This design was run with a modified .lib file in place of the original IHP SG13G2 PDK's. Gate delays, capacitances and power were changed (see the excerpt below), so these are not the results of the original IHP SG13G2. The PDK's .lef, .gds and wire RC files are unchanged.

===== config.mk =====
export PLATFORM = ihp-sg13g2
export DESIGN_NAME = seq_divider
export DESIGN_NICKNAME = d
export VERILOG_FILES = /design/src/rtl/seq_divider.sv
export SDC_FILE = /design/constraint.sdc
export NUM_CORES = 1
export LEC_CHECK = 0
export ABC_AREA = 1
export BUFFER_PORTS_ARGS = -buffer_cell sg13g2_buf_2
export CORE_MARGIN = 22
export CORE_UTILIZATION = 55
export DETAILED_ROUTE_END_ITERATION = 8
export GPL_TIMING_DRIVEN = 0
export LIB_FILES = /design/modified/sg13g2_stdcell_typ_1p20V_25C.lib
export PLACE_DENSITY = 0.79
export SYNTH_ARGS = -nofsm -noshare
export SYNTH_HDL_FRONTEND = slang
export SYNTH_SLANG_ARGS = --single-unit

===== constraint.sdc =====
create_clock -name clk -period 4.5 [get_ports clk]
set_input_delay 0.9 -clock clk [delete_from_list [all_inputs] [get_ports clk]]
set_output_delay 0.9 -clock clk [all_outputs]
set_load 0.1 [all_outputs]

===== src/rtl/seq_divider.sv =====
// seq_divider: restoring shift-subtract divider, one quotient bit per clock.
// Signed or unsigned per operation, truncating semantics, divide-by-zero fast path.
module seq_divider #(
    parameter int WIDTH = 32
) (
    input  logic             clk,
    input  logic             rst,
    input  logic             start,
    input  logic             is_signed,
    input  logic [WIDTH-1:0] dividend,
    input  logic [WIDTH-1:0] divisor,
    output logic             busy,
    output logic             done,
    output logic [WIDTH-1:0] quotient,
    output logic [WIDTH-1:0] remainder,
    output logic             div_by_zero
);

    localparam int CW = $clog2(WIDTH);
    localparam logic [CW-1:0] LAST = CW'(WIDTH - 1);

    localparam logic [1:0] S_IDLE = 2'd0;
    localparam logic [1:0] S_CALC = 2'd1;
    localparam logic [1:0] S_FIX  = 2'd2;

    logic [1:0]       state_q, state_d;
    logic             neg_quo_q, neg_quo_d;
    logic             neg_rem_q, neg_rem_d;
    logic             dbz_q, dbz_d;
    logic [CW-1:0]    cnt_q, cnt_d;
    logic [WIDTH:0]   rem_q, rem_d;
    logic [WIDTH-1:0] quo_q, quo_d;
    logic [WIDTH-1:0] dvsr_q, dvsr_d;
    logic             done_q, done_d;
    logic [WIDTH-1:0] quotient_q, quotient_d;
    logic [WIDTH-1:0] remainder_q, remainder_d;
    logic             div_by_zero_q, div_by_zero_d;

    logic             dvd_neg;
    logic             dvs_neg;
    logic [WIDTH:0]   shifted;
    logic [WIDTH:0]   diff;

    assign dvd_neg = is_signed & dividend[WIDTH-1];
    assign dvs_neg = is_signed & divisor[WIDTH-1];
    assign shifted = {rem_q[WIDTH-1:0], quo_q[WIDTH-1]};
    assign diff    = shifted - {1'b0, dvsr_q};

    assign busy        = (state_q != S_IDLE);
    assign done        = done_q;
    assign quotient    = quotient_q;
    assign remainder   = remainder_q;
    assign div_by_zero = div_by_zero_q;

    // Next-state logic: load magnitudes, iterate restoring steps, then fix signs.
    always_comb begin
        state_d       = state_q;
        neg_quo_d     = neg_quo_q;
        neg_rem_d     = neg_rem_q;
        dbz_d         = dbz_q;
        cnt_d         = cnt_q;
        rem_d         = rem_q;
        quo_d         = quo_q;
        dvsr_d        = dvsr_q;
        done_d        = 1'b0;
        quotient_d    = quotient_q;
        remainder_d   = remainder_q;
        div_by_zero_d = div_by_zero_q;
        case (state_q)
            S_IDLE: begin
                if (start) begin
                    neg_quo_d = dvd_neg ^ dvs_neg;
                    neg_rem_d = dvd_neg;
                    rem_d     = '0;
                    cnt_d     = '0;
                    dvsr_d    = dvs_neg ? -divisor : divisor;
                    if (divisor == '0) begin
                        // Keep the raw dividend; it is returned as the remainder.
                        dbz_d   = 1'b1;
                        quo_d   = dividend;
                        state_d = S_FIX;
                    end else begin
                        dbz_d   = 1'b0;
                        quo_d   = dvd_neg ? -dividend : dividend;
                        state_d = S_CALC;
                    end
                end
            end
            S_CALC: begin
                if (diff[WIDTH]) begin
                    rem_d = shifted;
                    quo_d = {quo_q[WIDTH-2:0], 1'b0};
                end else begin
                    rem_d = diff;
                    quo_d = {quo_q[WIDTH-2:0], 1'b1};
                end
                cnt_d = cnt_q + 1'b1;
                if (cnt_q == LAST) begin
                    state_d = S_FIX;
                end
            end
            S_FIX: begin
                if (dbz_q) begin
                    quotient_d  = '1;
                    remainder_d = quo_q;
                end else begin
                    quotient_d  = neg_quo_q ? -quo_q : quo_q;
                    remainder_d = neg_rem_q ? -rem_q[WIDTH-1:0]
                                            : rem_q[WIDTH-1:0];
                end
                div_by_zero_d = dbz_q;
                done_d        = 1'b1;
                state_d       = S_IDLE;
            end
            default: begin
                state_d = S_IDLE;
            end
        endcase
    end

    // State registers with synchronous reset that aborts any operation.
    always_ff @(posedge clk) begin
        if (rst) begin
            state_q       <= S_IDLE;
            neg_quo_q     <= 1'b0;
            neg_rem_q     <= 1'b0;
            dbz_q         <= 1'b0;
            cnt_q         <= '0;
            rem_q         <= '0;
            quo_q         <= '0;
            dvsr_q        <= '0;
            done_q        <= 1'b0;
            quotient_q    <= '0;
            remainder_q   <= '0;
            div_by_zero_q <= 1'b0;
        end else begin
            state_q       <= state_d;
            neg_quo_q     <= neg_quo_d;
            neg_rem_q     <= neg_rem_d;
            dbz_q         <= dbz_d;
            cnt_q         <= cnt_d;
            rem_q         <= rem_d;
            quo_q         <= quo_d;
            dvsr_q        <= dvsr_d;
            done_q        <= done_d;
            quotient_q    <= quotient_d;
            remainder_q   <= remainder_d;
            div_by_zero_q <= div_by_zero_d;
        end
    end

endmodule


===== ihp-sg13g2_excerpts/config.mk =====
# Excerpt of ihp-sg13g2/config.mk
# The design's config.mk overrides what is set with ?=.
export DONT_USE_CELLS += \
sg13g2_lgcp_1 \
sg13g2_sighold \
sg13g2_slgcp_1 \
sg13g2_dfrbp_2
export CORE_MARGIN ?= 17.5
export PLACE_DENSITY ?= 0.65
export MIN_ROUTING_LAYER    ?= Metal2
export MAX_ROUTING_LAYER    ?= Metal5

===== ihp-sg13g2_excerpts/tech.lef =====
# Excerpt of ihp-sg13g2/lef/sg13g2_tech.lef
LAYER Metal1
  TYPE ROUTING ;
  DIRECTION HORIZONTAL ;
  PITCH 0.42 ;
  WIDTH 0.16 ;
END Metal1
LAYER Metal2
  TYPE ROUTING ;
  DIRECTION VERTICAL ;
  PITCH 0.48 ;
  WIDTH 0.20 ;
END Metal2
LAYER Metal3
  TYPE ROUTING ;
  DIRECTION HORIZONTAL ;
  PITCH 0.42 ;
  WIDTH 0.20 ;
END Metal3
LAYER Metal4
  TYPE ROUTING ;
  DIRECTION VERTICAL ;
  PITCH 0.48 ;
  WIDTH 0.20 ;
END Metal4
LAYER Metal5
  TYPE ROUTING ;
  DIRECTION HORIZONTAL ;
  PITCH 0.42 ;
  WIDTH 0.20 ;
END Metal5
# Excerpt of ihp-sg13g2/lef/sg13g2_stdcell.lef
SITE CoreSite
  CLASS CORE ;
  SIZE 0.48 BY 3.78 ;
END CoreSite

===== ihp-sg13g2_excerpts/setRC.tcl =====
# Excerpt of ihp-sg13g2/setRC.tcl
# Resistance in kohm and capacitance in pF, per um of wire. Final timing uses extracted values instead.
set_layer_rc -layer Metal2 -resistance 2.53519E-03 -capacitance 1.69121E-04
set_layer_rc -layer Metal3 -resistance 1.54329E-03 -capacitance 1.82832E-04
set_layer_rc -layer Metal4 -resistance 6.31424E-04 -capacitance 1.66454E-04
set_layer_rc -layer Metal5 -resistance 6.84051E-04 -capacitance 8.57431E-05
set_wire_rc -signal -resistance 2.07259E-03 -capacitance 1.73072E-04
set_wire_rc -clock -resistance 2.48603E-03 -capacitance 1.44812E-04

===== ihp-sg13g2_excerpts/modified/cells.lib =====
/* Modified .lib (not the original IHP SG13G2 values) */
/* Excerpt of the modified library that the flow read. Cells: for some kinds of gate, the type with
   the most instances after synthesis of run 1. It also covers part of the worst setup path after
   layout of run 1. Some of that path's arcs have their delay table, with only the index points near
   the path's slews and loads. Of an arc's conditions, only those that set its delay on the path are
   kept. The other tables are samples, cut to their first index points. Everything else is left out.
   */
/* /design/modified/sg13g2_stdcell_typ_1p20V_25C.lib (modified) */
library (sg13g2_stdcell_typ_1p20V_25C) {
  delay_model : table_lookup;
  capacitive_load_unit (1,pf);
  leakage_power_unit : "1pW";
  time_unit : "1ns";
  voltage_unit : "1V";
  nom_voltage : 1.2;
  power_lut_template (POWER_7x7ds1) {
    variable_1 : input_transition_time;
    variable_2 : total_output_net_capacitance;
  }
  lu_table_template (TIMING_DELAY_7x7ds1) {
    variable_1 : input_net_transition;
    variable_2 : total_output_net_capacitance;
  }
  power_lut_template (passive_POWER_7x1ds1) {
    variable_1 : input_transition_time;
  }
  cell (sg13g2_a21oi_1) {
    area : 9.072;
    cell_leakage_power : 156.833;
    pin (Y) {
      direction : "output";
      function : "!((A1*A2)+B1)";
      timing () {
        related_pin : "A1";
        timing_sense : negative_unate;
        timing_type : combinational;
        cell_fall (TIMING_DELAY_7x7ds1) {
          index_1 ("0.0186, 0.0966");
          index_2 ("0.001, 0.0234");
          values ( \
            "0.0485693, 0.165161", \
            "0.0844181, 0.216833" \
          );
        }
      }
      internal_power () {
        related_pin : "B1";
        rise_power (POWER_7x7ds1) {
          index_1 ("0.0186, 0.0966, 0.174");
          index_2 ("0.001, 0.0234");
          values ( \
            "0.00224888, 0.00269757", \
            "0.00218927, 0.00244801", \
            "0.00234369, 0.00237125" \
          );
        }
      }
    }
    pin (A1) {
      direction : "input";
      capacitance : 0.00440032;
      rise_capacitance : 0.00435944;
      fall_capacitance : 0.0044412;
    }
    pin (A2) {
      direction : "input";
      capacitance : 0.00445226;
      rise_capacitance : 0.0045199;
      fall_capacitance : 0.00438461;
    }
    pin (B1) {
      direction : "input";
      capacitance : 0.0042023;
      rise_capacitance : 0.00430525;
      fall_capacitance : 0.00409937;
    }
  }
  cell (sg13g2_and2_1) {
    area : 9.072;
    cell_leakage_power : 174.765;
    pin (X) {
      direction : "output";
      function : "(A*B)";
    }
    pin (A) {
      direction : "input";
      capacitance : 0.00315277;
      rise_capacitance : 0.00315502;
      fall_capacitance : 0.00315052;
    }
    pin (B) {
      direction : "input";
      capacitance : 0.00314479;
      rise_capacitance : 0.00321098;
      fall_capacitance : 0.0030786;
    }
  }
  cell (sg13g2_and2_2) {
    area : 10.8864;
    pin (X) {
      direction : "output";
      function : "(A*B)";
      timing () {
        related_pin : "B";
        timing_sense : positive_unate;
        timing_type : combinational;
        cell_rise (TIMING_DELAY_7x7ds1) {
          index_1 ("0.0186, 0.0966");
          index_2 ("0.001, 0.0468");
          values ( \
            "0.0950199, 0.18064", \
            "0.131985, 0.218381" \
          );
        }
      }
    }
    pin (A) {
      direction : "input";
      capacitance : 0.00314791;
      rise_capacitance : 0.00315287;
      fall_capacitance : 0.00314294;
    }
    pin (B) {
      direction : "input";
      capacitance : 0.00316599;
      rise_capacitance : 0.00323815;
      fall_capacitance : 0.00309384;
    }
  }
  cell (sg13g2_buf_1) {
    area : 7.2576;
    cell_leakage_power : 131.277;
    pin (X) {
      direction : "output";
      function : "A";
    }
    pin (A) {
      direction : "input";
      capacitance : 0.00282924;
      rise_capacitance : 0.00286591;
      fall_capacitance : 0.00279256;
    }
  }
  cell (sg13g2_buf_2) {
    area : 9.072;
    pin (X) {
      direction : "output";
      function : "A";
      timing () {
        related_pin : "A";
        timing_sense : positive_unate;
        timing_type : combinational;
        cell_rise (TIMING_DELAY_7x7ds1) {
          index_1 ("0.0186, 0.0966, 0.174");
          index_2 ("0.001, 0.0468, 0.078");
          values ( \
            "0.0734495, 0.165325, 0.222657", \
            "0.122496, 0.215787, 0.273056", \
            "0.15423, 0.249462, 0.306819" \
          );
        }
      }
    }
    pin (A) {
      direction : "input";
      capacitance : 0.00327407;
      rise_capacitance : 0.00332875;
      fall_capacitance : 0.0032194;
    }
  }
  cell (sg13g2_dfrbpq_1) {
    area : 48.9888;
    cell_leakage_power : 541.147;
    pin (Q) {
      direction : "output";
      function : "IQ";
    }
    pin (CLK) {
      direction : "input";
      capacitance : 0.00362828;
      rise_capacitance : 0.00388985;
      fall_capacitance : 0.00332312;
      internal_power () {
        rise_power (passive_POWER_7x1ds1) {
          index_1 ("0.0186, 0.0966, 0.174");
          values ( \
            "0.00806416, 0.00778216, 0.00780144" \
          );
        }
      }
    }
    pin (D) {
      direction : "input";
      capacitance : 0.0018597;
      rise_capacitance : 0.00184648;
      fall_capacitance : 0.00187293;
    }
    pin (RESET_B) {
      direction : "input";
      capacitance : 0.00666352;
      rise_capacitance : 0.00667653;
      fall_capacitance : 0.00665268;
    }
    ff (IQ,IQN) {
      clear : "RESET_B'";
      clocked_on : "CLK";
      next_state : "D";
    }
  }
  cell (sg13g2_dfrbpq_2) {
    area : 50.8032;
    pin (Q) {
      direction : "output";
      function : "IQ";
      timing () {
        related_pin : "CLK";
        timing_sense : non_unate;
        timing_type : rising_edge;
        cell_rise (TIMING_DELAY_7x7ds1) {
          index_1 ("0.0186, 0.0966");
          index_2 ("0.001, 0.0468, 0.078");
          values ( \
            "0.216048, 0.308626, 0.364817", \
            "0.264486, 0.357053, 0.413201" \
          );
        }
      }
    }
    pin (CLK) {
      direction : "input";
      capacitance : 0.00364057;
      rise_capacitance : 0.00390258;
      fall_capacitance : 0.00333488;
    }
    pin (D) {
      direction : "input";
      capacitance : 0.0018645;
      rise_capacitance : 0.00185146;
      fall_capacitance : 0.00187754;
    }
    pin (RESET_B) {
      direction : "input";
      capacitance : 0.00672124;
      rise_capacitance : 0.00673481;
      fall_capacitance : 0.00670994;
    }
    ff (IQ,IQN) {
      clear : "RESET_B'";
      clocked_on : "CLK";
      next_state : "D";
    }
  }
  cell (sg13g2_inv_1) {
    area : 5.4432;
    cell_leakage_power : 92.6147;
    pin (Y) {
      direction : "output";
      function : "!(A)";
      timing () {
        related_pin : "A";
        timing_sense : negative_unate;
        timing_type : combinational;
        cell_rise (TIMING_DELAY_7x7ds1) {
          index_1 ("0.0186, 0.0966, 0.174");
          index_2 ("0.001, 0.0234, 0.039");
          values ( \
            "0.0240607, 0.0993294, 0.14992", \
            "0.0466051, 0.149033, 0.20164", \
            "0.0578674, 0.188405, 0.247147" \
          );
        }
      }
    }
    pin (A) {
      direction : "input";
      capacitance : 0.00352696;
      rise_capacitance : 0.00359062;
      fall_capacitance : 0.00346332;
    }
  }
  cell (sg13g2_nand2_1) {
    area : 7.2576;
    cell_leakage_power : 118.619;
    pin (Y) {
      direction : "output";
      function : "!(A*B)";
      internal_power () {
        related_pin : "B";
        rise_power (POWER_7x7ds1) {
          index_1 ("0.0186, 0.0966, 0.174");
          index_2 ("0.001, 0.0234");
          values ( \
            "0.00161125, 0.00173311", \
            "0.00148524, 0.00162067", \
            "0.00158133, 0.00156973" \
          );
        }
      }
    }
    pin (A) {
      direction : "input";
      capacitance : 0.00380943;
      rise_capacitance : 0.00386448;
      fall_capacitance : 0.00375437;
    }
    pin (B) {
      direction : "input";
      capacitance : 0.00393112;
      rise_capacitance : 0.00408676;
      fall_capacitance : 0.00377546;
    }
  }
  cell (sg13g2_nand2_2) {
    area : 10.8864;
    pin (Y) {
      direction : "output";
      function : "!(A*B)";
      timing () {
        related_pin : "A";
        timing_sense : negative_unate;
        timing_type : combinational;
        cell_fall (TIMING_DELAY_7x7ds1) {
          index_1 ("0.0966, 0.174, 0.3294");
          index_2 ("0.001, 0.0468");
          values ( \
            "0.0549905, 0.19197", \
            "0.0683191, 0.232603", \
            "0.0862591, 0.296531" \
          );
        }
      }
    }
    pin (A) {
      direction : "input";
      capacitance : 0.00738094;
      rise_capacitance : 0.00750317;
      fall_capacitance : 0.00725872;
    }
    pin (B) {
      direction : "input";
      capacitance : 0.00754133;
      rise_capacitance : 0.00785705;
      fall_capacitance : 0.00722561;
    }
  }
  cell (sg13g2_nor2_1) {
    area : 7.2576;
    cell_leakage_power : 139.311;
    pin (Y) {
      direction : "output";
      function : "!(A+B)";
    }
    pin (A) {
      direction : "input";
      capacitance : 0.00440899;
      rise_capacitance : 0.00436766;
      fall_capacitance : 0.00445031;
    }
    pin (B) {
      direction : "input";
      capacitance : 0.00423264;
      rise_capacitance : 0.00433952;
      fall_capacitance : 0.00412574;
    }
  }
  cell (sg13g2_nor2_2) {
    area : 10.8864;
    pin (Y) {
      direction : "output";
      function : "!(A+B)";
      timing () {
        related_pin : "B";
        timing_sense : negative_unate;
        timing_type : combinational;
        cell_rise (TIMING_DELAY_7x7ds1) {
          index_1 ("0.0966, 0.174, 0.3294");
          index_2 ("0.001, 0.0234");
          values ( \
            "0.0588068, 0.151896", \
            "0.0708464, 0.184239", \
            "0.0875433, 0.233697" \
          );
        }
      }
    }
    pin (A) {
      direction : "input";
      capacitance : 0.00841481;
      rise_capacitance : 0.00834852;
      fall_capacitance : 0.00848111;
    }
    pin (B) {
      direction : "input";
      capacitance : 0.00812626;
      rise_capacitance : 0.00833912;
      fall_capacitance : 0.00791339;
    }
  }
  cell (sg13g2_o21ai_1) {
    area : 9.072;
    cell_leakage_power : 260.878;
    pin (Y) {
      direction : "output";
      function : "!((A1+A2)*B1)";
      timing () {
        related_pin : "B1";
        timing_sense : negative_unate;
        timing_type : combinational;
        when : "(!A1 * A2)";
        cell_rise (TIMING_DELAY_7x7ds1) {
          index_1 ("0.0966, 0.174, 0.3294");
          index_2 ("0.001, 0.0234");
          values ( \
            "0.0504919, 0.148729", \
            "0.0631374, 0.185284", \
            "0.0810597, 0.243992" \
          );
        }
      }
    }
    pin (A1) {
      direction : "input";
      capacitance : 0.00404586;
      rise_capacitance : 0.00415702;
      fall_capacitance : 0.0039347;
    }
    pin (A2) {
      direction : "input";
      capacitance : 0.00400872;
      rise_capacitance : 0.00423305;
      fall_capacitance : 0.00378439;
    }
    pin (B1) {
      direction : "input";
      capacitance : 0.00385156;
      rise_capacitance : 0.00395954;
      fall_capacitance : 0.00374357;
    }
  }
  cell (sg13g2_or2_2) {
    area : 10.8864;
    cell_leakage_power : 183.25;
    pin (X) {
      direction : "output";
      function : "(A+B)";
      timing () {
        related_pin : "A";
        timing_sense : positive_unate;
        timing_type : combinational;
        cell_rise (TIMING_DELAY_7x7ds1) {
          index_1 ("0.0186, 0.0966, 0.174");
          index_2 ("0.001, 0.0468");
          values ( \
            "0.0872164, 0.181025", \
            "0.14164, 0.236455", \
            "0.178818, 0.27644" \
          );
        }
      }
    }
    pin (A) {
      direction : "input";
      capacitance : 0.00378238;
      rise_capacitance : 0.00376433;
      fall_capacitance : 0.00380044;
    }
    pin (B) {
      direction : "input";
      capacitance : 0.00351679;
      rise_capacitance : 0.00359749;
      fall_capacitance : 0.00343608;
    }
  }
  cell (sg13g2_tiehi) {
    area : 7.2576;
    cell_leakage_power : 65.6147;
    pin (L_HI) {
      direction : "output";
      function : "1";
    }
  }
  cell (sg13g2_xnor2_1) {
    area : 14.5152;
    cell_leakage_power : 218.139;
    pin (Y) {
      direction : "output";
      function : "!(A^B)";
      timing () {
        related_pin : "A";
        timing_sense : non_unate;
        timing_type : combinational;
        cell_rise (TIMING_DELAY_7x7ds1) {
          index_1 ("0.0186, 0.0966");
          index_2 ("0.001, 0.0234");
          values ( \
            "0.0478686, 0.164045", \
            "0.0721053, 0.192353" \
          );
        }
      }
    }
    pin (A) {
      direction : "input";
      capacitance : 0.00865756;
      rise_capacitance : 0.00870867;
      fall_capacitance : 0.00860644;
    }
    pin (B) {
      direction : "input";
      capacitance : 0.007836;
      rise_capacitance : 0.0078688;
      fall_capacitance : 0.0078032;
    }
  }
}

(results with the modified .lib)
## The excerpt's cells in the synthesized netlist of run 1

Cells by type:

| cell | number | area (um^2) |
|---|---|---|
| nand2_1 | 235 | 1705.5 |
| dfrbpq_1 | 172 | 8426.1 |
| a21oi_1 | 157 | 1424.3 |
| o21ai_1 | 132 | 1197.5 |
| inv_1 | 119 | 647.7 |
| xnor2_1 | 93 | 1349.9 |
| nor2_1 | 88 | 638.7 |
| nand2_2 | 59 | 642.3 |
| buf_1 | 44 | 319.3 |
| nor2_2 | 36 | 391.9 |
| and2_1 | 7 | 63.5 |
| and2_2 | 1 | 10.9 |
| or2_2 | 1 | 10.9 |
| buf_2 | 1 | 9.1 |
| tiehi | 1 | 7.3 |
| types not in the excerpt (23) | 365 | 4791.6 |
| all cells | 1511 | 21636.5 |

## Slew, load and delay along the final worst setup path of run 1

With extracted wires. A load is pins plus wire; the timer also models wire resistance, so a delay can differ from the table's value at that load.

- Path type: reg2reg
- Launch clock arrival: 0.5667 ns

Arc by arc:

| cell | arc | transitions | input wire delay (ns) | input slew (ns) | load capacitance (pF) | cell delay (ns) | output arrival (ns) |
|---|---|---|---|---|---|---|---|
| dfrbpq_2 | CLK to Q | rise to rise | 0.0000 | 0.0440 | 0.0249 | 0.2800 | 0.8467 |
| xnor2_1 | A to Y | rise to rise | 0.0005 | 0.0802 | 0.0226 | 0.1820 | 1.0292 |
| buf_1 | A to X | rise to rise | 0.0004 | 0.1857 | 0.0114 | 0.1795 | 1.2091 |
| nand2_2 | B to Y | rise to fall | 0.0001 | 0.0767 | 0.0105 | 0.0836 | 1.2929 |
| nand3_1 | A to Y | fall to rise | 0.0001 | 0.0554 | 0.0115 | 0.0802 | 1.3732 |
| buf_1 | A to X | rise to rise | 0.0001 | 0.0870 | 0.0082 | 0.1312 | 1.5045 |
| and2_2 | B to X | rise to rise | 0.0001 | 0.0576 | 0.0114 | 0.1329 | 1.6375 |
| o21ai_1 | A2 to Y | rise to fall | 0.0001 | 0.0484 | 0.0154 | 0.1126 | 1.7502 |
| nor2_2 | B to Y | fall to rise | 0.0001 | 0.1136 | 0.0051 | 0.0793 | 1.8296 |
| o21ai_1 | A2 to Y | rise to fall | 0.0000 | 0.0626 | 0.0152 | 0.1175 | 1.9471 |
| o21ai_1 | A2 to Y | fall to rise | 0.0004 | 0.1086 | 0.0150 | 0.1968 | 2.1444 |
| nand2_2 | A to Y | rise to fall | 0.0003 | 0.1844 | 0.0088 | 0.0979 | 2.2426 |
| (+17 left out) | - | - | - | - | - | - | - |
| buf_1 | A to X | rise to rise | 0.0001 | 0.0497 | 0.0134 | 0.1302 | 4.3252 |
| buf_1 | A to X | rise to rise | 0.0003 | 0.0827 | 0.0063 | 0.1214 | 4.4469 |
| buf_1 | A to X | rise to rise | 0.0001 | 0.0480 | 0.0064 | 0.1024 | 4.5494 |
| buf_1 | A to X | rise to rise | 0.0001 | 0.0472 | 0.0044 | 0.0943 | 4.6437 |
| buf_1 | A to X | rise to rise | 0.0000 | 0.0374 | 0.0047 | 0.0897 | 4.7335 |
| buf_1 | A to X | rise to rise | 0.0000 | 0.0380 | 0.0107 | 0.1132 | 4.8467 |
| buf_1 | A to X | rise to rise | 0.0002 | 0.0684 | 0.0121 | 0.1356 | 4.9825 |
| buf_2 | A to X | rise to rise | 0.0003 | 0.0763 | 0.0130 | 0.1340 | 5.1168 |
| xor2_1 | B to X | rise to rise | 0.0003 | 0.0511 | 0.0068 | 0.1067 | 5.2237 |
| a21oi_1 | A1 to Y | rise to fall | 0.0001 | 0.0771 | 0.0043 | 0.0943 | 5.3181 |
| o21ai_1 | B1 to Y | fall to rise | 0.0000 | 0.1244 | 0.0061 | 0.0794 | 5.3975 |
| a21oi_1 | A2 to Y | rise to fall | 0.0001 | 0.1034 | 0.0026 | 0.1002 | 5.4977 |

- Data arrival time: 5.4977 ns
- Required time: 4.9071 ns
- Setup slack: -0.5906 ns

(results with the modified .lib)
==> results of run 1 <==
-- kinds of logic after synthesis --
group	count (synthesis)	share of synthesized area, %
other	1	0.0335
AOI/OAI and AO/OA	438	20.2
DFF	172	38.9
xor gates and xnor gates	123	8.25
buffers and inverters	235	11.0
and+or+nand+nor	542	21.6
-- tightest hold or removal path, stage by stage (launching register included) --
cell	delay (ns)
dfrbpq_1	0.23
nand2_1	0.06
a22oi_1	0.08
-- repair_timing --
action                                 in CTS  in global routing
setup endpoints to repair                  65                 84
hold buffers                                0                  0
pin swaps                                  35                 75
resized for setup                          50                 70
endpoints found under the hold margin       0                  0
setup buffers                             324                 86
-- routing by layer --
layer / part of all wire, % / track usage [%] / up-vias
Metal3: 40 / 19.7 / 988
Metal5: 0.16 / 0 / -
Metal1: - / - / 6444
Metal4: 12 / 2.48 / 20
Metal2: 48 / 36.2 / 6119
-- final timing paths --
kind / slack (ns) / startpoint / endpoint / cells after the start
worst max-delay path: -0.59 / rem_q[0]$_SDFFE_PP0P_ / rem_q[18]$_SDFFE_PP0P_ / 40
worst min-delay path: 0.42 / quotient[15]$_SDFFE_PP0P_ / quotient[15]$_SDFFE_PP0P_ / 2
worst max register to register: -0.59 / rem_q[0]$_SDFFE_PP0P_ / rem_q[18]$_SDFFE_PP0P_ / 40
worst min register to register: 0.42 / quotient[15]$_SDFFE_PP0P_ / quotient[15]$_SDFFE_PP0P_ / 2
-- power by group --
group / switching [mW] / internal, mW
clock: 0.638 / 0.734
combinational: 1.03 / 0.573
sequential: 0.0921 / 1.61
-- layout by cell type, fill, tap and decap left out, types with 3 or more instances in the layout --
master and instances:
nor3_1 3, nand2b_2 10, and2_1 7, a21oi_2 31
xor2_1 30, tiehi 172, nor2_2 45, buf_16 40
a21o_1 21, buf_1 385, nand2_2 69, buf_8 62
nand3_1 38, inv_1 129, nand2b_1 27, a22oi_1 101
buf_4 8, buf_2 145, nand3b_1 5, dfrbpq_2 8
nor2_1 79, inv_2 21, o21ai_1 132, xnor2_1 93
a21oi_1 149, inv_4 7, nand2_1 225, dfrbpq_1 164
a221oi_1 3, nor2b_1 12, nor3_2 17
-- layout make-up --
type                            count  area [um^2]
Tie cell                          172         1250
Timing Repair Buffer              509         4640
Buffer                             84         1390
Sequential cell                   172         8440
Fill cell                        1702         9790
Clock inverter                     12         65.3
Inverter                          147          902
Multi-Input combinational cell   1103        11000
Clock buffer                       49         1500
-- registers in the layout, summed over array words and instances (netlist names), 2 cells and up --
register	cells
state_q	2
quo_q	32
cnt_q	5
quotient	32
rem_q	32
dvsr_q	32
remainder	32
==> results.tsv, run 1 <==
stage	metric	value	unit
outcome	status	finished with violations	
outcome	violations	max-fanout violations, negative setup slack	
cells_and_area	final_area	29200	um^2
min_path	holdCritPathClass	reg2reg	
placement	dpl_cell_area	24700	um^2
placement	gp_congestion	0.551	
timing	drv_fanout	1	
placement	place_worst_setup_slack	-1.68	ns
floorplanning	die_area	58700	um^2
floorplanning	core_area	39000	um^2
cells_and_area	nNetsFinal	2306	
detailed_routing	route.detailed.drc	0	
detailed_routing	vias	13600	
clock_tree	cts_sinks	172	
synthesis	syn_area	21600	um^2
critical_path	crit_slowest_cell	dfrbpq_2	
global_route	track_usage	14.1	%
detailed_routing	wl_metal3	25.2	mm
global_route	grt_max_degree	17	
clock_tree	numCtsBuffers	49	
critical_path	startpoint_type	flop	
global_route	grt_pass1_vias	13100	
detailed_routing	wl_metal2	30.5	mm
clock_tree	cts_root_buffer	buf_8	
power	ir_drop	0.00471	V
critical_path	crit_type	reg2reg	
timing	max_slew_margin	78.0	%
clock_tree	worstSkewPairLatency	0.57	ns
detailed_routing	wl_metal4	7.89	mm
global_route	grt_pass1_wl	93.9	mm
clock_tree	cts_tree	built	
floorplanning	io_pins	135	
clock_tree	clk_path_buf_depth	3	
detailed_routing	dr.pass1.iters	7	
power	pwr_density_cell	161	nW/um^2
critical_path	required	4.91	ns
timing	hold_viol_final	0	
placement	place_inst	1892	
global_route	antenna_found_initial	0	
timing	fin_crit_sh	113	%
synthesis	syn_inst	1511	
global_route	grt_overflow_total	0	
synthesis	yosysSeqAreaShare	38.9	%
timing	fmax	0.196	GHz
floorplanning	initial_utilization	55.5	%
timing	drv_slew	0	
cells_and_area	drive_above_1_share	20.9	%
critical_path	cpPeakStageDelay	0.28	ns
power	power.leakage	1010	nW
timing	tightest_slew	0.550	ns
timing	skew	0.00982	ns
critical_path	cp_max_fo	3	
synthesis	synth_top_area_share	38.9	%
cells_and_area	fin_util	74.9	%
cells_and_area	layout.cells.non_filler	2248	
critical_path	arrival	5.50	ns
detailed_routing	drt-vias-per-instance	6.04	
synthesis	ys_types	38	
detailed_routing	ant_nets	0	
synthesis	synth_area_leader_cell	dfrbpq_1	
synthesis	synth.most_common_cell	nand2_1	
timing	fin_setup_tns	-24.51	ns
detailed_routing	first_iter_violations	1190	
clock_tree	ctsHtreeMaxLevel	5	
synthesis	avgSynthCellArea	14.3	um^2
cells_and_area	syn_to_final_growth	34.8	%
critical_path	cp-end-kind	flop	
floorplanning	taps	0	
synthesis	synthFlopType	dfrbpq_1	
detailed_routing	routed_wl	63.7	mm
run	drv_cap	0	
timing	rsz0062_at_grt	yes	
power	totalPowerFinal	4.68	mW
timing	min_period	5.09	ns
critical_path	crit_buf_inv	18	
synthesis	synthTopCellsByArea	dfrbpq_1 39%, nand2_1 7.9%, a21oi_1 6.6%, xnor2_1 6.2%, o21ai_1 5.5%	
clock_tree	cts.clk_slew.worst_paths	0.04	ns
cells_and_area	n_antenna_cell	0	
detailed_routing	wire_per_inst	28.3	um
timing	fin_ws	-0.591	ns
synthesis	ys_top_cells_by_count	235 x nand2_1, 172 x dfrbpq_1, 157 x a21oi_1	
synthesis	yosys_warnings	1	
critical_path	path_delay_family	buffers and inverters	
timing	final-setup-viol-count	65	
floorplanning	die_w	242	um
synthesis	ys_ff_latch	172	
placement	io_buffers	134	
timing	fin_hold_ws	0.420	ns
floorplanning	rows	52	
critical_path	path_common_cell	buf_1	
floorplanning	dieHeight	242	um
placement	dp_hpwl	43.3	mm
Note: power is estimated with default switching activity, not from simulation.
==> inputs of run 2 (changes only) <==
CORE_UTILIZATION = 50   (was 55)
PLACE_DENSITY = 0.69   (was 0.79)
SKIP_CTS_REPAIR_TIMING = 1   (was default)
(results with the modified .lib)
==> run 2 against run 1 <==
Effect of this change:
- the flow still finishes with violations (max-fanout violations, negative setup slack)
- register-to-register slack better by 0.34 ns
- utilization down 8.5 points
- first-iteration DRC count down 16%
- combinational power down 8%
- clock skew up 0.0013 ns
- wire length down 8.6%
- flip-flop and latch count unchanged
- clock power about the same
- worst setup slack worse by 0.0023 ns
- count of clock-buffer cells in the layout unchanged
- final area down 3.5%
==> results.tsv, run 2 (synthesized netlist as in run 1, its figures left out) <==
stage	metric	value	unit	change
timing	fin_crit_sh	113	%	about the same
min_path	holdPathStages	2		unchanged
power	p_sw	1.68	mW	-4.7%
cells_and_area	most-common-layout-cells	260 x buf_1, 226 x nand2_1, 172 x tiehi, 165 x dfrbpq_1, 150 x a21oi_1		
timing	drv_fanout	1		unchanged
global_route	track_usage	11.1	%	-2.9 points
power	pwr_density_cell	161	nW/um^2	+0.57%
clock_tree	worstSkewPairLatency	0.56	ns	about the same
power	seq_power_share	37.5	%	+1.1 points
detailed_routing	drt-vias-per-instance	5.83		-3.4%
timing	min_period	5.09	ns	+0.00230 ns
power	power_switching_share	37.0	%	-0.68 points
cells_and_area	syn_to_final_growth	30.1	%	
min_path	hold_end	cnt_q[2]$_SDFFE_PP0P_		
timing	tightest_slew	0.553	ns	+0.00289 ns
cells_and_area	regArea	8440	um^2	about the same
timing	fin_setup_tns	-16.25	ns	+8.26 ns
clock_tree	ctsHtreeMaxLevel	5		unchanged
timing	rsz0062_at_grt	yes		
timing	hold_viol_final	0		unchanged
floorplanning	rows	54		+3.8%
timing	fmax	0.196	GHz	about the same
cells_and_area	fill_cells	2147		+26%
clock_tree	numCtsBuffers	49		unchanged
detailed_routing	wl_metal3	24.8	mm	-1.4%
global_route	grt_overflow_total	0		unchanged
floorplanning	core_area	42400	um^2	+8.9%
detailed_routing	wl_metal2	29.6	mm	-3.0%
critical_path	reg2reg_from	rem_q[0]$_SDFFE_PP0P_		
critical_path	crit_slowest_cell	nand2b_2		
power	power.leakage	1290	nW	+27%
critical_path	path_delay_family	buffers and inverters		
critical_path	path_common_cell	buf_1		
timing	max_slew_margin	77.9	%	-0.12 points
detailed_routing	wl_metal4	3.76	mm	-52%
timing	fin_ws	-0.593	ns	-0.00230 ns
critical_path	r2r-end	rem_q[28]$_SDFFE_PP0P_		
timing	drv_slew	0		unchanged
critical_path	cp-end-kind	flop		
detailed_routing	ant_nets	0		unchanged
clock_tree	cts_sinks	172		unchanged
min_path	holdCritPathClass	reg2reg		
clock_tree	cts_root_buffer	buf_8		
cells_and_area	final_common_cell	buf_1		
detailed_routing	wire_per_inst	27.5	um	-2.9%
floorplanning	io_pins	135		unchanged
power	combPwrFrac	32.6	%	-1.7 points
detailed_routing	vias	12300		-9.1%
floorplanning	die_area	63500	um^2	+8.1%
clock_tree	cts_tree	built		
critical_path	required	4.88	ns	-0.03 ns
floorplanning	taps	0		unchanged
detailed_routing	route.detailed.drc	0		unchanged
cells_and_area	n_antenna_cell	0		unchanged
global_route	grt_max_degree	17		unchanged
cells_and_area	multi_input_area	11000	um^2	about the same
cells_and_area	nNetsFinal	2173		-5.8%
timing	final-setup-viol-count	65		unchanged
min_path	hp-start	cnt_q[2]$_SDFFE_PP0P_		
critical_path	arrival	5.47	ns	-0.03 ns
power	intPower	2.86	mW	-1.9%
detailed_routing	routed_wl	58.2	mm	-8.6%
power	ir_drop	0.00564	V	+20%
placement	dp_hpwl	44.6	mm	+2.9%
placement	place_inst	1890		-0.11%
critical_path	startpoint_type	input pin		
outcome	status	finished with violations		
floorplanning	die_w	252	um	+4.0%
timing	skew	0.0111	ns	+0.00125 ns
global_route	antenna_found_initial	0		unchanged
critical_path	regToRegSetupSlack	-0.25	ns	+0.34 ns
cells_and_area	layout.cells.non_filler	2115		-5.9%
critical_path	reg2reg_depth	43		+7.5%
clock_tree	cts.clk_slew.worst_paths	0.05	ns	about the same
detailed_routing	dr.pass1.iters	5		-2
placement	gp_congestion	0.537		-2.6%
placement	io_buffers	134		unchanged
critical_path	cpPeakStageDelay	0.21	ns	-0.07 ns
run	drv_cap	0		unchanged
cells_and_area	drive_above_1_share	21.9	%	+1.0 points
floorplanning	dieHeight	252	um	+4.0%
critical_path	crit_buf_inv	38		+20
global_route	grt_pass1_vias	11200		-14%
critical_path	crit_type	in2reg		
power	clkPwrFrac	30.0	%	+0.7 points
detailed_routing	first_iter_violations	1001		-16%
floorplanning	initial_utilization	51.0	%	-4.5 points
critical_path	cp_max_fo	3		unchanged
outcome	violations	max-fanout violations, negative setup slack		
clock_tree	clk_path_buf_depth	3		unchanged
global_route	grt_pass1_wl	81.0	mm	-14%
==> run 2: layout make-up <==
class | instances | area share [%]
clock inverter | 12 | 0.232
sequential | 172 | 30.0
tie | 172 | 4.43
clock buffer | 49 | 5.34
buffer | 86 | 5.20
inverter | 147 | 3.21
multi-input combinational | 1103 | 39.1
timing repair buffer | 374 | 12.5
==> run 2: worst reg2reg max path, delay by kind of cell, from the launching register on <==
family          cells  stage delay, ns
compound gates      8            1.03
xor+xnor            2            0.19
buf+inv            11            1.10
flops               1            0.30
simple gates       22            1.93
==> run 2: worst max-delay path by stage <==
stage,from,slack [ns],to,cells past startpoint
floorplan,divisor[0],-0.20,quo_q[20]$_SDFFE_PP0P_,31
global placement,divisor[1],-0.99,quo_q[4]$_SDFFE_PP0P_,32
detailed placement,divisor[1],-1.54,quo_q[10]$_SDFFE_PP0P_,32
CTS,rem_q[0]$_SDFFE_PP0P_,-1.42,rem_q[19]$_SDFFE_PP0P_,43
global route,divisor[2],-0.79,dvsr_q[5]$_SDFFE_PP0P_,44
finish,divisor[1],-0.59,dvsr_q[5]$_SDFFE_PP0P_,44
==> run 2: layer usage <==
metal	GRT usage [%]	vias up	share of wire, %
Metal5	0	-	0
Metal4	0.231	0	6.5
Metal3	17.5	526	43
Metal2	27.9	5645	51
Metal1	-	6166	-
==> run 2: through the flow <==
stage / hold slack, ns / setup slack [ns] / utilization (%) / total power [mW] / area (um^2)
floorplan: 0.368 / -0.201 / - / 2.64 / 22900
global placement: 0.380 / -0.991 / 56.9 / 2.87 / 24100
detailed placement: 0.383 / -1.54 / 58.1 / 2.94 / 24700
CTS: 0.396 / -1.42 / 61.8 / 4.30 / 26200
global route: 0.435 / -0.789 / 66.4 / 4.74 / 28200
finish: 0.408 / -0.593 / 66.4 / 4.55 / 28200
==> run 2: power groups by stage <==
stage	registers (mW)	logic, mW	clock network, mW
after floorplan	1.74	0.900	0
after global placement	1.71	1.16	0
after detailed placement	1.72	1.22	0
after CTS	1.70	1.23	1.37
after global routing	1.71	1.59	1.44
final	1.70	1.48	1.36
==> inputs of run 3 (changes only) <==
--- a/config.mk
+++ b/config.mk
@@ -9,2 +9,3 @@
 export BUFFER_PORTS_ARGS = -buffer_cell sg13g2_buf_2
+export CORE_ASPECT_RATIO = 0.5
 export CORE_MARGIN = 22
==> constraint.sdc (replaced) <==
create_clock -name clk -period 4.5 [get_ports clk]
set_input_delay 0.225 -clock clk [delete_from_list [all_inputs] [get_ports clk]]
set_output_delay 0.225 -clock clk [all_outputs]
set_load 0.1 [all_outputs]
(results with the modified .lib)
==> run 3 against run 2 <==
Effect of this change:
- the flow still finishes with violations (max-fanout violations, negative setup slack)
- global-route usage fell by 0.13 points
- sequential power barely moved
- critical path depth rose by 1
- worst hold slack got worse by 0.35 ns
- combinational power fell by 5%
- fmax rose by 6.1%
- worst setup slack improved by 0.29 ns
- count of clock-buffer cells in the layout did not move
- clock skew fell by 0.0037 ns
- critical endpoint is now dvsr_q[8]$_SDFFE_PP0P_
- highest routed layer is now Metal5
==> results.tsv, run 3 (synthesized netlist as in run 1, its figures left out) <==
stage	metric	value	unit	change
critical_path	regToRegSetupSlack	-0.12	ns	+0.13 ns
clock_tree	numCtsBuffers	49		unchanged
timing	rsz0062_at_grt	yes		
critical_path	r2r-end	rem_q[5]$_SDFFE_PP0P_		
critical_path	crit_type	in2reg		
floorplanning	dieHeight	191	um	-24%
clock_tree	cts_root_buffer	buf_16		
power	power_switching_share	35.9	%	-1.1 points
global_route	grt_overflow_total	0		unchanged
detailed_routing	first_iter_violations	953		-4.8%
detailed_routing	dr.pass1.iters	5		unchanged
detailed_routing	wire_per_inst	27.8	um	+0.92%
critical_path	required	4.73	ns	-0.15 ns
clock_tree	cts.clk_slew.worst_paths	0.03	ns	-0.02 ns
timing	max_slew_margin	79.3	%	+1.4 points
floorplanning	die_area	64600	um^2	+1.7%
global_route	grt_max_degree	17		unchanged
placement	dpl_cell_area	24600	um^2	about the same
timing	tightest_slew	0.519	ns	-0.0347 ns
timing	final-setup-viol-count	32		-51%
min_path	holdCritPathClass	in2reg		
cells_and_area	drive_above_1_share	20.3	%	-1.6 points
min_path	hp-start	divisor[31]		
placement	io_buffers	134		unchanged
floorplanning	initial_utilization	51.3	%	+0.28 points
critical_path	cpPeakStageDelay	0.18	ns	-0.03 ns
timing	fmax	0.208	GHz	+6.1%
timing	skew	0.00738	ns	-0.00369 ns
floorplanning	rows	38		-30%
timing	min_period	4.80	ns	-0.291 ns
critical_path	arrival	5.03	ns	-0.44 ns
cells_and_area	final_area	28600	um^2	+1.6%
timing	drv_slew	0		unchanged
timing	fin_setup_tns	-2.67	ns	+13.58 ns
power	p_sw	1.77	mW	+5.3%
floorplanning	taps	0		unchanged
floorplanning	io_pins	135		unchanged
cells_and_area	layout.cells.non_filler	2130		+0.71%
placement	place_inst	1892		+0.11%
power	seq_power_share	34.7	%	-2.8 points
floorplanning	core_area	42200	um^2	-0.54%
outcome	status	finished with violations		
detailed_routing	vias	12300		-0.27%
outcome	violations	max-fanout violations, negative setup slack		
critical_path	cp_max_fo	2		-1
detailed_routing	routed_wl	59.2	mm	+1.6%
detailed_routing	drt-vias-per-instance	5.78		-0.97%
placement	dp_hpwl	44.4	mm	-0.42%
power	combPwrFrac	28.4	%	-4.2 points
timing	fin_crit_sh	107	%	-6.5 points
power	power.leakage	1260	nW	-2.3%
clock_tree	cts_tree	built		
detailed_routing	route.detailed.drc	0		unchanged
critical_path	cp-end-kind	flop		
timing	drv_fanout	1		unchanged
timing	hold_viol_final	0		unchanged
placement	gp_congestion	0.494		-7.9%
global_route	grt_pass1_vias	11500		+2.3%
floorplanning	die_w	338	um	+34%
critical_path	reg2reg_depth	41		-4.7%
critical_path	crit_slowest_cell	nand2b_2		
critical_path	path_common_cell	buf_1		
run	drv_cap	0		unchanged
min_path	hold_end	dvsr_q[31]$_SDFFE_PP0P_		
power	pwr_density_cell	172	nW/um^2	+6.8%
min_path	holdPathStages	3		+1
cells_and_area	most-common-layout-cells	285 x buf_1, 229 x nand2_1, 172 x tiehi, 167 x dfrbpq_1, 154 x a21oi_1		
clock_tree	ctsHtreeMaxLevel	5		unchanged
cells_and_area	syn_to_final_growth	32.2	%	
global_route	track_usage	11.0	%	-0.13 points
detailed_routing	ant_nets	0		unchanged
critical_path	startpoint_type	input pin		
cells_and_area	nNetsFinal	2188		+0.69%
timing	fin_ws	-0.302	ns	+0.291 ns
global_route	grt_pass1_wl	81.6	mm	+0.75%
clock_tree	clk_path_buf_depth	3		unchanged
critical_path	reg2reg_from	rem_q[0]$_SDFFE_PP0P_		
clock_tree	worstSkewPairLatency	0.43	ns	-0.13 ns
power	clkPwrFrac	36.9	%	+6.9 points
power	intPower	3.16	mW	+10%
cells_and_area	n_antenna_cell	0		unchanged
global_route	antenna_found_initial	0		unchanged
clock_tree	cts_sinks	172		unchanged
power	ir_drop	0.00907	V	+61%
cells_and_area	final_common_cell	buf_1		
==> run 3: layout make-up <==
class / instances / area, um^2
fillers: 2077 / 13600
clock buffers: 49 / 2220
inverters: 147 / 898
flip-flops and latches: 172 / 8440
tie cells: 172 / 1250
clock inverters: 12 / 65.3
repair buffers: 389 / 3390
multi-input cells: 1103 / 10900
plain buffers: 86 / 1420
==> run 3: routing by layer <==
metal / vias up / wire length, um / global-route usage, %
Metal1: 6191 / - / -
Metal2: 5551 / 29100 / 25.6
Metal3: 539 / 26200 / 18.9
Metal4: 23 / 3770 / 0.154
Metal5: - / 104 / 0
==> run 3: power by group through the flow <==
stage	Sequential [mW]	Clock [mW]	Combinational, mW
global route	1.72	1.90	1.50
CTS	1.71	1.83	1.23
detailed placement	1.72	0	1.22
finish	1.71	1.82	1.40
floorplan	1.74	0	0.899
global placement	1.72	0	1.16
==> run 3: worst max-delay path by stage <==
stage / from / endpoint / slack (ns)
global route: divisor[1] / dvsr_q[8]$_SDFFE_PP0P_ / -0.38
global placement: divisor[1] / quo_q[20]$_SDFFE_PP0P_ / -0.32
CTS: rem_q[0]$_SDFFE_PP0P_ / rem_q[21]$_SDFFE_PP0P_ / -1.37
floorplan: rem_q[0]$_SDFFE_PP0P_ / rem_q[31]$_SDFFE_PP0P_ / 0.28
finish: divisor[1] / dvsr_q[8]$_SDFFE_PP0P_ / -0.30
detailed placement: rem_q[0]$_SDFFE_PP0P_ / rem_q[21]$_SDFFE_PP0P_ / -1.34
==> run 3: per-stage QoR <==
| stage | utilization [%] | total power [mW] | setup WS (ns) | hold slack, ns |
|---|---|---|---|---|
| after detailed placement | 58.4 | 2.94 | -1.34 | 0.395 |
| after global placement | 57.1 | 2.87 | -0.317 | 0.379 |
| after global routing | 67.8 | 5.12 | -0.382 | 0.0121 |
| after CTS | 63.8 | 4.77 | -1.37 | 0.0171 |
| final | 67.8 | 4.93 | -0.302 | 0.0554 |
| after floorplan | - | 2.64 | 0.283 | 0.351 |
==> run 3: worst max-delay path, delay by kind of cell <==
kind                      cells  cell delay (ns)
xor gates and xnor gates      1             0.13
buffers and inverters        37             3.80
AOI/OAI and AO/OA             1             0.10
and+or+nand+nor               6             0.76
